## config.mk

```make
export PLATFORM = ihp-sg13g2
export DESIGN_NAME = falling_edge_gen
export DESIGN_NICKNAME = d
export VERILOG_FILES = /design/src/rtl/falling_edge_gen.sv
export SDC_FILE = /design/constraint.sdc
export NUM_CORES = 1
export LEC_CHECK = 0
export BUFFER_PORTS_ARGS = -buffer_cell sg13g2_buf_2
export CAP_MARGIN = 20
export CORE_MARGIN = 20
export CORE_UTILIZATION = 54
export CTS_BUF_LIST = sg13g2_buf_16
export CTS_CLUSTER_DIAMETER = 60
export DETAILED_ROUTE_END_ITERATION = 6
export PLACE_DENSITY = 0.75
export SYNTH_ARGS = -nofsm -noshare
export SYNTH_HDL_FRONTEND = slang
export SYNTH_SLANG_ARGS = --single-unit
```

## constraint.sdc

```tcl
create_clock -name clk -period 1.3 [get_ports clk]
set_input_delay 0.13 -clock clk [delete_from_list [all_inputs] [get_ports clk]]
set_output_delay 0.13 -clock clk [all_outputs]
set_load 0.1 [all_outputs]
```

## src/rtl/falling_edge_gen.sv

```systemverilog
// Programmable falling-edge train generator: N periods of H cycles high then L cycles low.
// Optional abort input enabled by defining FALLING_EDGE_GEN_ABORT_EN.
module falling_edge_gen #(
    parameter int CNT_W = 16,
    parameter int NUM_W = 8
) (
    input  logic             clk,
    input  logic             rst_n,
    input  logic             start,
    input  logic [CNT_W-1:0] high_cycles,
    input  logic [CNT_W-1:0] low_cycles,
    input  logic [NUM_W-1:0] num_edges,
`ifdef FALLING_EDGE_GEN_ABORT_EN
    input  logic             abort,
`endif
    output logic             sig_out,
    output logic             busy,
    output logic             done,
    output logic             edge_strobe,
    output logic [1:0]       state_dbg
);

    typedef enum logic [1:0] {
        IDLE = 2'd0,
        HIGH = 2'd1,
        LOW  = 2'd2
    } state_t;

    state_t           state, state_next;
    logic [CNT_W-1:0] cnt, cnt_next;
    logic [CNT_W-1:0] hi_len, hi_next;
    logic [CNT_W-1:0] lo_len, lo_next;
    logic [NUM_W-1:0] num_len, num_next;
    logic [NUM_W-1:0] edge_cnt, edge_next;
    logic             done_q, done_next;
    logic             strobe_q, strobe_next;
    logic             abort_req;

`ifdef FALLING_EDGE_GEN_ABORT_EN
    assign abort_req = abort;
`else
    assign abort_req = 1'b0;
`endif

    // A zero duration is treated as a single cycle.
    function automatic logic [CNT_W-1:0] eff_len(input logic [CNT_W-1:0] x);
        return (x == '0) ? CNT_W'(1) : x;
    endfunction

    always_ff @(posedge clk or negedge rst_n) begin
        if (!rst_n) begin
            state    <= IDLE;
            cnt      <= '0;
            hi_len   <= '0;
            lo_len   <= '0;
            num_len  <= '0;
            edge_cnt <= '0;
            done_q   <= 1'b0;
            strobe_q <= 1'b0;
        end else begin
            state    <= state_next;
            cnt      <= cnt_next;
            hi_len   <= hi_next;
            lo_len   <= lo_next;
            num_len  <= num_next;
            edge_cnt <= edge_next;
            done_q   <= done_next;
            strobe_q <= strobe_next;
        end
    end

    // cnt holds the remaining cycles of the current phase minus one.
    always_comb begin
        state_next  = state;
        cnt_next    = cnt;
        hi_next     = hi_len;
        lo_next     = lo_len;
        num_next    = num_len;
        edge_next   = edge_cnt;
        done_next   = 1'b0;
        strobe_next = 1'b0;
        case (state)
            IDLE: begin
                if (start) begin
                    if (num_edges == '0) begin
                        done_next = 1'b1;
                    end else begin
                        hi_next    = eff_len(high_cycles);
                        lo_next    = eff_len(low_cycles);
                        num_next   = num_edges;
                        edge_next  = '0;
                        cnt_next   = eff_len(high_cycles) - CNT_W'(1);
                        state_next = HIGH;
                    end
                end
            end
            HIGH: begin
                if (abort_req) begin
                    state_next = IDLE;
                    cnt_next   = '0;
                    done_next  = 1'b1;
                end else if (cnt == '0) begin
                    state_next  = LOW;
                    cnt_next    = lo_len - CNT_W'(1);
                    edge_next   = edge_cnt + NUM_W'(1);
                    strobe_next = 1'b1;
                end else begin
                    cnt_next = cnt - CNT_W'(1);
                end
            end
            LOW: begin
                if (abort_req) begin
                    state_next = IDLE;
                    cnt_next   = '0;
                    done_next  = 1'b1;
                end else if (cnt == '0) begin
                    if (edge_cnt == num_len) begin
                        state_next = IDLE;
                        done_next  = 1'b1;
                    end else begin
                        state_next = HIGH;
                        cnt_next   = hi_len - CNT_W'(1);
                    end
                end else begin
                    cnt_next = cnt - CNT_W'(1);
                end
            end
            default: begin
                state_next = IDLE;
                cnt_next   = '0;
            end
        endcase
    end

    // Outputs decode registered state only, so reset forces the line high at once.
    always_comb begin
        sig_out     = (state != LOW);
        busy        = (state != IDLE);
        done        = done_q;
        edge_strobe = strobe_q;
        state_dbg   = state;
    end

endmodule
```

==> metrics.cfg, run 1 <==
[clock_tree]
cts.clk_slew.worst_paths_ns=0.02
cts_tree=done
ctsHoldBuffers=0
cts_max_level=4
clock_path_buffers=2
root_buffer=buf_16
cts_buffers=17
clkLatencyLatePin_ns=0.21
clock_sinks=68

[critical_path]
r2r_slack_ns=-0.09
worstSetupEndpointType=register
critPathTopFamily=simple AND/OR/NAND/NOR gates
crit_start=cnt[6]$_DFFE_PN0P_
cp-start-kind=register
critPathMaxFanout=4
crit_arrival_ns=1.47
cp_slowest_stage_delay_ns=0.20
cp.required_ns=1.38
path_cells=nor4_2 -> nand2_2 -> buf_1 -> nor3_2 -> a21o_2 -> buf_2 -> buf_8 -> or3_1 -> nand4_1
critPathKind=register to register
worst_path_max_delay_cell=nor4_2
path_buf_inv=3
reg2reg_from=cnt[6]$_DFFE_PN0P_

[sta]
grt_setup_unrepaired=yes
fin_skew_ns=0.00629
fin_ws_ns=-0.0914
period_share_pct=107
slew_violations=0
slew-limit-headroom_pct=86.9
fanout_violations=1
fmax_mhz=719
setup-violations-final=21
worst_slew_pin_slew_ns=0.328
hold_viol=0
fin_crit_ns=1.39

[detailed_routing]
first_pass_iters=6
routed_via_density=6.67
drt_iter0_markers=336
wl_metal2_microns=9970
drc_errors=0
wire_per_inst_microns=28.2
antenna_left=0
vias=4709
metal3WireLength_microns=8170
drt-total-wl_microns=19900
routed-wl-metal4_microns=1750

[placement]
port_buffers=48
dp.cells=653
gp_congestion=0.498
post_dp_cell_area_sq_um=9250
dp_hpwl_microns=14600

[synth]
synth.area.top_cells=dfrbpq_1 (42%), mux2_1 (8.6%), o21ai_1 (5.6%), xnor2_1 (3.5%), a21oi_1 (3.3%)
synthesis.nets=540
synth_compound_area_share_pct=13.4
synth_area_sq_um=7990
synthSimpleGateAreaFrac_pct=24.2
yosysTopAreaCellShare_pct=41.7
muxShareOfSynthArea_pct=8.63
synth_comb_area_leader=simple AND/OR/NAND/NOR gates
syn_inst=497
yosysUniqueCellTypes=34
yosysWarnings=1
syn_area_per_cell_sq_um=16.1
synth_seq_cells=68
yosysTopAreaCell=dfrbpq_1
seq_area_frac_synth_pct=41.7
synth_xor_area_share_pct=6.54

[die]
io_pins=49
fp.dieW_microns=162
dieArea_sq_um=26100
core-area_sq_um=14200
nWellTaps=0
core.rowCount=31
fp.dieH_microns=162
start_util_pct=56.2

[run_status]
status=finished with violations
violations=fanout limit, setup timing

[global_routing]
grt-ovfl-total=0
antenna_found_initial=0
grt_max_degree=17
grt_use_total_pct=10.1
grt_pass1_vias=4544
grt_pass1_wl_microns=29900

[cells_and_area]
finish.utilization_pct=74.7
final_cells=706
antenna_cells=0
drive_gt1_share_pct=21.8
area_delta_synth_final_pct=32.9
nets=739
final_area_sq_um=10600
n_fill_cell=599

[power_and_ir_drop]
peakVddDrop_mv=13.6
total_power_mw=10.3
p_leak_nw=315
powerDensity_nw_per_um2=971

[flow_run]
cap_violations=0

[hold_path]
min_path_type=input pin to register
min_from=low_cycles[7]

sequential cells by signal, summed over array words and instances (netlist names):
register,count
hi_len,16
done,1
lo_len,16
state_dbg,2
edge_cnt,8
num_len,8
cnt,16
edge_strobe,1
final cells by class:
class                           count  area (sq um)  share of cell area (%)
Clock buffer                       17           771                    7.26
Clock inverter                     12          65.3                   0.615
Inverter                           16          96.2                   0.905
Multi-Input combinational cell    378          4390                    41.3
Sequential cell                    68          3340                    31.4
Timing Repair Buffer              215          1970                    18.5
tightest hold or removal path: stages:
cell     delay [ns]
buf_2          0.06
nand2_1        0.03
o21ai_1        0.05
Yosys cell counts:
cell / instances
nor3_2: 2
a22oi_1: 9
nor3_1: 15
a221oi_1: 10
nand2_2: 2
nor4_2: 7
nand2_1: 32
xor2_1: 17
or2_1: 6
a21oi_2: 1
a21o_2: 2
nor4_1: 23
nand2b_1: 5
nor2b_1: 8
a21o_1: 6
buf_16: 1
or3_1: 2
buf_8: 3
a21oi_1: 29
nor2b_2: 1
nand3b_1: 8
nand3_1: 25
buf_2: 8
nor2_1: 35
or4_1: 8
dfrbpq_1: 68
inv_1: 16
buf_1: 23
xnor2_1: 19
mux2_1: 38
o21ai_1: 49
and3_1: 3
and2_1: 6
nand4_1: 10
timing repair:
item,in CTS,in global routing
endpoints found under the setup margin,21,25
setup buffers,9,17
gates resized for setup,18,40
pin swaps,10,23
cell families (layout without fill, tap and decap cells):
group	after synthesis	after routing
buffers and inverters	51	260
flip-flops	68	68
multiplexers	38	38
AO/OA/AOI/OAI	106	106
AND/OR/NAND/NOR	198	198
XOR/XNOR	36	36
worst paths after layout:
path	cells past startpoint	end
min in group asynchronous	1	edge_cnt[5]$_DFFE_PN0P_
worst max register to register	9	cnt[6]$_DFFE_PN0P_
worst min-delay path	3	lo_len[7]$_DFFE_PN0P_
worst min register to register	1	num_len[2]$_DFFE_PN0P_
worst max-delay path	9	cnt[6]$_DFFE_PN0P_
max in group asynchronous	4	hi_len[12]$_DFFE_PN0P_
cell usage in the layout, fill, tap and decap left out, types with 8 or more instances in the layout:
| master | instances |
|---|---|
| a21oi_1 | 22 |
| nand2_1 | 28 |
| nor4_2 | 16 |
| buf_8 | 12 |
| nand3b_1 | 8 |
| o21ai_1 | 49 |
| nand3_1 | 25 |
| a221oi_1 | 10 |
| nor3_1 | 14 |
| dfrbpq_1 | 63 |
| nor4_1 | 14 |
| a21oi_2 | 8 |
| buf_16 | 18 |
| inv_1 | 25 |
| mux2_1 | 38 |
| nand4_1 | 10 |
| xor2_1 | 17 |
| buf_2 | 71 |
| or4_1 | 8 |
| xnor2_1 | 19 |
| nor2_1 | 33 |
| buf_1 | 125 |
| a22oi_1 | 9 |
| nor2b_1 | 8 |
metrics by stage:
| stage | hold slack [ns] | setup WS [ns] | TNS [ns] |
|---|---|---|---|
| after floorplan | 0.226 | -0.0794 | -1.67 |
| after global placement | 0.287 | -0.0553 | -0.232 |
| after detailed placement | 0.290 | -0.129 | -0.868 |
| after CTS | 0.0884 | -0.0577 | -0.167 |
| after global routing | 0.0946 | -0.157 | -2.33 |
| final | 0.0988 | -0.0914 | -1.09 |
layer usage:
layer,track usage [%],part of all wire [%]
Metal3,15.0,41
Metal4,0.262,8.8
Metal2,26.6,50
Metal5,0,0.0050
power by group:
| group | total [mW] | internal (mW) | switching (mW) |
|---|---|---|---|
| clock | 2.70 | 1.91 | 0.785 |
| combinational | 3.10 | 1.43 | 1.67 |
| sequential | 4.52 | 4.05 | 0.471 |
| total | 10.3 | 7.40 | 2.93 |
Note: power is estimated with default switching activity, not from simulation.
==> inputs of run 2 (changes only) <==
--- a/config.mk
+++ b/config.mk
@@ -11,7 +11,9 @@
 export CORE_UTILIZATION = 54
 export CTS_BUF_LIST = sg13g2_buf_16
 export CTS_CLUSTER_DIAMETER = 60
+export CTS_CLUSTER_SIZE = 8
 export DETAILED_ROUTE_END_ITERATION = 6
+export MAX_ROUTING_LAYER = Metal4
 export PLACE_DENSITY = 0.75
 export SYNTH_ARGS = -nofsm -noshare
 export SYNTH_HDL_FRONTEND = slang
==> run 2 against run 1 <==
Against the previous run: the run still ends with fanout limit, setup timing unresolved; global-route usage up 3.9 points; sequential power hardly changed; non-clock buffer count up 1; critical path type unchanged.
==> metrics.cfg, run 2 (synthesis gave the netlist of run 1 again) <==
[run_status]
status=finished with violations
violations=fanout limit, setup timing

[sta]
hold_viol=0  ; unchanged
slew-limit-headroom_pct=87.8  ; +0.93 points
fin_skew_ns=0.00569  ; -0.000601 ns
worst_slew_pin_slew_ns=0.305  ; -0.0232 ns
fin_hold_ws_ns=0.105  ; +0.00648 ns
fin_ws_ns=-0.151  ; -0.0600 ns
setup_tns_ns=-1.56  ; -0.471 ns
fanout_violations=1  ; unchanged
fmax_mhz=689  ; -4.1%
period_share_pct=112  ; +4.6 points
slew_violations=0  ; unchanged
grt_setup_unrepaired=yes
setup-violations-final=22  ; +4.8%
fin_crit_ns=1.45  ; +0.0600 ns

[critical_path]
critPathKind=register to register
crit_arrival_ns=1.55  ; +0.08 ns
reg2regPathDepth=10  ; +1
reg2reg_to=cnt[2]$_DFFE_PN0P_
reg2reg_from=cnt[0]$_DFFE_PN0P_
critPathMaxFanout=7  ; +3
crit_start=cnt[0]$_DFFE_PN0P_
worstSetupEndpointType=register
r2r_slack_ns=-0.15  ; -0.06 ns
cp-start-kind=register
endpoint=cnt[2]$_DFFE_PN0P_
cp.required_ns=1.40  ; +0.02 ns

[die]
nWellTaps=0  ; unchanged
start_util_pct=56.2  ; unchanged
io_pins=49  ; unchanged
dieArea_sq_um=26100  ; unchanged
fp.dieH_microns=162  ; unchanged
fp.dieW_microns=162  ; unchanged
core.rowCount=31  ; unchanged
core-area_sq_um=14200  ; unchanged

[power_and_ir_drop]
p_int_mw=7.39  ; -0.10%
p_comb_share_pct=30.1  ; about the same
powerDensity_nw_per_um2=978  ; +0.72%
p_clk_share_pct=26.1  ; about the same
switching_share_pct=28.5  ; +0.18 points
seqPwrFrac_pct=43.8  ; about the same
total_power_mw=10.3  ; +0.15%
peakVddDrop_mv=18.6  ; +36%
switchingPower_mw=2.95  ; +0.80%
p_leak_nw=316  ; +0.53%

[clock_tree]
cts_max_level=4  ; unchanged
clock_sinks=68  ; unchanged
ctsHoldBuffers=0  ; unchanged
root_buffer=buf_16
cts_buffers=17  ; unchanged
cts_tree=done
clkLatencyLatePin_ns=0.21  ; about the same
cts.clk_slew.worst_paths_ns=0.02  ; about the same
clock_path_buffers=2  ; unchanged

[hold_path]
min_path_type=input pin to register
hold-path-cell-count=3  ; unchanged

[global_routing]
grt_pass1_vias=4574  ; +0.66%
grt_use_total_pct=14.0  ; +3.9 points
grt_pass1_wl_microns=30000  ; +0.29%
antenna_found_initial=0  ; unchanged
grt_max_degree=17  ; unchanged
grt-ovfl-total=0  ; unchanged

[cells_and_area]
largest_registers=cnt: 16 flops, hi_len: 16 flops, lo_len: 16 flops
area_delta_synth_final_pct=32.2
antenna_cells=0  ; unchanged
final_common_cell=buf_1
drive_gt1_share_pct=21.4  ; -0.46 points
final_cell_mix=buf_1 (129), buf_2 (71), dfrbpq_1 (62), o21ai_1 (49), mux2_1 (38)
nets=740  ; +0.14%

[placement]
dp_hpwl_microns=14600  ; unchanged
gp_congestion=0.615  ; +23%
dp_slack_ns=-0.129  ; unchanged
port_buffers=48  ; unchanged

[detailed_routing]
drc_errors=0  ; unchanged
wire_per_inst_microns=28.2  ; about the same
routed_via_density=6.68  ; +0.20%
drt_iter0_markers=409  ; +22%
drt-total-wl_microns=19900  ; +0.10%
first_pass_iters=7  ; +1
antenna_left=0  ; unchanged
vias=4725  ; +0.34%

[flow_run]
cap_violations=0  ; unchanged

-- run 2: worst min-delay path by stage --
stage	from	endpoint	slack (ns)
after global placement	num_len[1]$_DFFE_PN0P_	num_len[1]$_DFFE_PN0P_	0.29
after floorplan	rst_n	cnt[0]$_DFFE_PN0P_	0.23
final	low_cycles[7]	lo_len[7]$_DFFE_PN0P_	0.11
after global routing	low_cycles[5]	lo_len[5]$_DFFE_PN0P_	0.1
after detailed placement	num_len[1]$_DFFE_PN0P_	num_len[1]$_DFFE_PN0P_	0.29
after CTS	num_edges[1]	num_len[1]$_DFFE_PN0P_	0.09
-- run 2: timing repair --
item,4_1_cts,5_1_grt
gates cloned,0,0
endpoints found under the setup margin,21,25
pin swaps,10,26
setup buffers,9,18
gates resized for setup,18,35
-- run 2: critical path, cell delays in order (launching register included) --
cell      delay [ns]
dfrbpq_1        0.18
nor4_2          0.20
buf_1           0.12
buf_2           0.08
buf_8           0.08
and2_2          0.15
buf_1           0.09
nand3_1         0.10
a22oi_1         0.14
nor4_2          0.06
or3_1           0.13
-- run 2: cell type report --
| cell class | count | area (sq um) |
|---|---|---|
| fillers | 601 | 3670 |
| repair buffers | 216 | 1900 |
| clock inverters | 12 | 65.3 |
| inverters | 16 | 96.2 |
| clock buffers | 17 | 771 |
| flip-flops and latches | 68 | 3340 |
| multi-input cells | 378 | 4390 |
-- run 2: metal layers --
layer / wire (microns) / track usage (%) / part of all wire [%]
Metal4: 1720 / 0.262 / 8.6
Metal3: 8180 / 14.9 / 41
Metal5: 0 / - / 0
Metal2: 10000 / 26.6 / 50
-- run 2: power by group through the flow --
| stage | logic, mW | registers, mW | clock network (mW) |
|---|---|---|---|
| floorplan | 1.84 | 4.46 | 0 |
| global placement | 2.66 | 4.47 | 0 |
| detailed placement | 2.75 | 4.49 | 0 |
| CTS | 2.86 | 4.50 | 2.71 |
| global route | 3.36 | 4.60 | 2.81 |
| finish | 3.11 | 4.53 | 2.70 |
-- run 2: stage by stage --
step,instance area (sq um),utilization [%],cells
after detailed placement,9250,65.0,653
after floorplan,8060,-,497
final,10600,74.2,707
after global routing,10600,74.2,707
after global placement,9240,64.9,651
after CTS,10300,72.1,691
==> inputs of run 3 (changes only) <==
--- a/config.mk
+++ b/config.mk
@@ -7,10 +7,12 @@
 export LEC_CHECK = 0
 export BUFFER_PORTS_ARGS = -buffer_cell sg13g2_buf_2
 export CAP_MARGIN = 20
+export CELL_PAD_IN_SITES_DETAIL_PLACEMENT = 1
+export CELL_PAD_IN_SITES_GLOBAL_PLACEMENT = 1
 export CORE_MARGIN = 20
-export CORE_UTILIZATION = 54
+export CORE_UTILIZATION = 43
 export CTS_BUF_LIST = sg13g2_buf_16
-export CTS_CLUSTER_DIAMETER = 60
+export CTS_CLUSTER_DIAMETER = 30
 export CTS_CLUSTER_SIZE = 8
 export DETAILED_ROUTE_END_ITERATION = 6
 export MAX_ROUTING_LAYER = Metal4
==> run 3 against run 2 <==
Against the previous run: the run still ends with fanout limit, setup timing unresolved; clock skew about the same; non-clock buffer count increased by 13; setup slack gained 0.017 ns; highest routed layer unchanged.
==> metrics.cfg, run 3 (synthesis gave the netlist of run 1 again) <==
[clock_tree]
cts.clk_slew.worst_paths_ns=0.03  ; about the same
cts_tree=done
clkLatencyLatePin_ns=0.21  ; about the same
ctsHoldBuffers=0  ; unchanged
clock_path_buffers=2  ; unchanged
cts_buffers=17  ; unchanged
clock_sinks=68  ; unchanged
root_buffer=buf_16
cts_max_level=4  ; unchanged

[placement]
gp_congestion=0.615  ; about the same
dp.cells=659  ; +0.92%
dp_hpwl_microns=16900  ; +15%
port_buffers=48  ; unchanged

[critical_path]
cp.required_ns=1.38  ; -0.02 ns
reg2reg_to=cnt[7]$_DFFE_PN0P_
worst_path_max_delay_cell=nor4_2
worstSetupEndpointType=register
cp-start-kind=register
path_cells=nor4_2 -> nand2_2 -> buf_8 -> buf_8 -> o21ai_1 -> buf_2 -> nand3_1 -> nand3_1 -> nand4_1
r2r_slack_ns=-0.13  ; +0.02 ns
reg2regPathDepth=9  ; -1
critPathKind=register to register
critPathMaxFanout=4  ; -3
reg2reg_from=cnt[14]$_DFFE_PN0P_
cp_slowest_stage_delay_ns=0.20  ; about the same
crit_arrival_ns=1.51  ; -0.04 ns

[die]
nWellTaps=0  ; unchanged
core.rowCount=35  ; +13%
core-area_sq_um=18000  ; +26%
dieArea_sq_um=31100  ; +19%
io_pins=49  ; unchanged
fp.dieH_microns=176  ; +9.1%
fp.dieW_microns=176  ; +9.1%
start_util_pct=44.5  ; -12 points

[global_routing]
grt-ovfl-total=0  ; unchanged
grt_use_total_pct=13.9  ; -0.094 points
grt_pass1_vias=4932  ; +7.8%
grt_pass1_wl_microns=35200  ; +17%
antenna_found_initial=0  ; unchanged
grt_max_degree=17  ; unchanged

[power_and_ir_drop]
seqPwrFrac_pct=43.3  ; -0.5 points
p_leak_nw=446  ; +41%
p_comb_share_pct=30.8  ; +0.7 points
powerDensity_nw_per_um2=969  ; -0.99%
p_int_mw=7.45  ; +0.82%
switchingPower_mw=3.06  ; +3.8%
p_clk_share_pct=25.9  ; -0.2 points
total_power_mw=10.5  ; +1.7%
peakVddDrop_mv=23.9  ; +29%
switching_share_pct=29.1  ; +0.59 points

[sta]
worst_slew_pin_slew_ns=0.313  ; +0.00783 ns
fin_ws_ns=-0.135  ; +0.0166 ns
period_share_pct=110  ; -1.3 points
fmax_mhz=697  ; +1.2%
fin_skew_ns=0.00581  ; +0.000126 ns
fin_hold_ws_ns=0.107  ; +0.00121 ns
grt_setup_unrepaired=yes
fanout_violations=1  ; unchanged
slew_violations=0  ; unchanged
slew-limit-headroom_pct=87.5  ; -0.31 points
fin_crit_ns=1.43  ; -0.0166 ns
hold_viol=0  ; unchanged
setup_tns_ns=-1.58  ; -0.0192 ns
setup-violations-final=22  ; unchanged

[cells_and_area]
ff_latch_area_sq_um=3350  ; +0.27%
drive_gt1_share_pct=24.4  ; +3.1 points
largest_registers=cnt: 16 flops, hi_len: 16 flops, lo_len: 16 flops
final_cell_mix=buf_1 (133), buf_2 (71), dfrbpq_1 (57), o21ai_1 (49), mux2_1 (38)
nets=753  ; +1.8%
final_common_cell=buf_1
multiInputGateArea_sq_um=4410  ; +0.58%
antenna_cells=0  ; unchanged
area_delta_synth_final_pct=35.7
n_fill_cell=1185  ; +97%
final_cells=720  ; +1.8%

[detailed_routing]
first_pass_iters=4  ; -3
drc_errors=0  ; unchanged
drt_iter0_markers=261  ; -36%
routed-wl-metal4_microns=1380  ; -20%
vias=4717  ; -0.17%
antenna_left=0  ; unchanged
drt-total-wl_microns=23200  ; +17%
wl_metal2_microns=12600  ; +26%
metal3WireLength_microns=9290  ; +13%
routed_via_density=6.55  ; -2.0%
wire_per_inst_microns=32.3  ; +15%

[run_status]
status=finished with violations
violations=fanout limit, setup timing

[hold_path]
min_path_type=input pin to asynchronous set/reset pin

[flow_run]
cap_violations=0  ; unchanged

-- run 3: changes by cell type in the layout (fill, tap and decap cells not counted), sizes merged --
cell | before | now
buf | 233 | 246
-- run 3: final cells by class --
type | instances | area share (%)
inverter | 16 | 0.920
clock buffer | 17 | 7.11
clock inverter | 12 | 0.602
sequential | 68 | 30.9
multi-input combinational | 378 | 40.7
timing repair buffer | 229 | 19.8
-- run 3: worst max-delay path, delay by kind of cell (launching register included) --
kind                   cells  cell delay (ns)
AND/OR/NAND/NOR            5             0.64
buffers and inverters      3             0.32
flip-flops                 1             0.19
AO/OA/AOI/OAI              1             0.15
-- run 3: per-layer routing --
metal / vias up / GRT usage, % / part of all wire [%]
Metal5: - / - / 0
Metal2: 2225 / 26.5 / 54
Metal4: 0 / 0.643 / 5.9
Metal3: 193 / 14.5 / 40
Metal1: 2299 / - / -
-- run 3: worst max path at each step --
stage / startpoint / end / slack (ns) / cells past startpoint
3_5_place_dp: cnt[4]$_DFFE_PN0P_ / cnt[10]$_DFFE_PN0P_ / -0.18 / 7
6_report: cnt[14]$_DFFE_PN0P_ / cnt[7]$_DFFE_PN0P_ / -0.13 / 9
5_1_grt: cnt[14]$_DFFE_PN0P_ / cnt[7]$_DFFE_PN0P_ / -0.21 / 9
4_1_cts: cnt[6]$_DFFE_PN0P_ / edge_cnt[7]$_DFFE_PN0P_ / -0.07 / 8
3_3_place_gp: cnt[4]$_DFFE_PN0P_ / cnt[10]$_DFFE_PN0P_ / -0.12 / 7
2_1_floorplan: state_dbg[1]$_DFFE_PN0P_ / cnt[11]$_DFFE_PN0P_ / -0.08 / 8
-- run 3: timing repair --
item                                    CTS  global route
gates resized for setup                  45            23
setup buffers                            19            17
pin swaps                                39            23
endpoints found under the setup margin   22            40
endpoints found under the hold margin     0             0
gates cloned                              0             0
-- run 3: stage by stage --
stage | worst slack, ns | utilization (%) | cell area, sq um
6_report | -0.135 | 60.4 | 10800
5_1_grt | -0.209 | 60.4 | 10800
4_1_cts | -0.0722 | 59.1 | 10600
3_5_place_dp | -0.177 | 52.1 | 9370
3_3_place_gp | -0.115 | 52.1 | 9370
2_1_floorplan | -0.0794 | - | 8060
-- run 3: power by group through the flow --
stage / clock network (mW) / registers [mW] / logic (mW)
2_1_floorplan: 0 / 4.46 / 1.84
3_3_place_gp: 0 / 4.48 / 2.73
3_5_place_dp: 0 / 4.52 / 2.84
4_1_cts: 2.74 / 4.54 / 3.06
5_1_grt: 2.82 / 4.62 / 3.50
6_report: 2.72 / 4.55 / 3.24
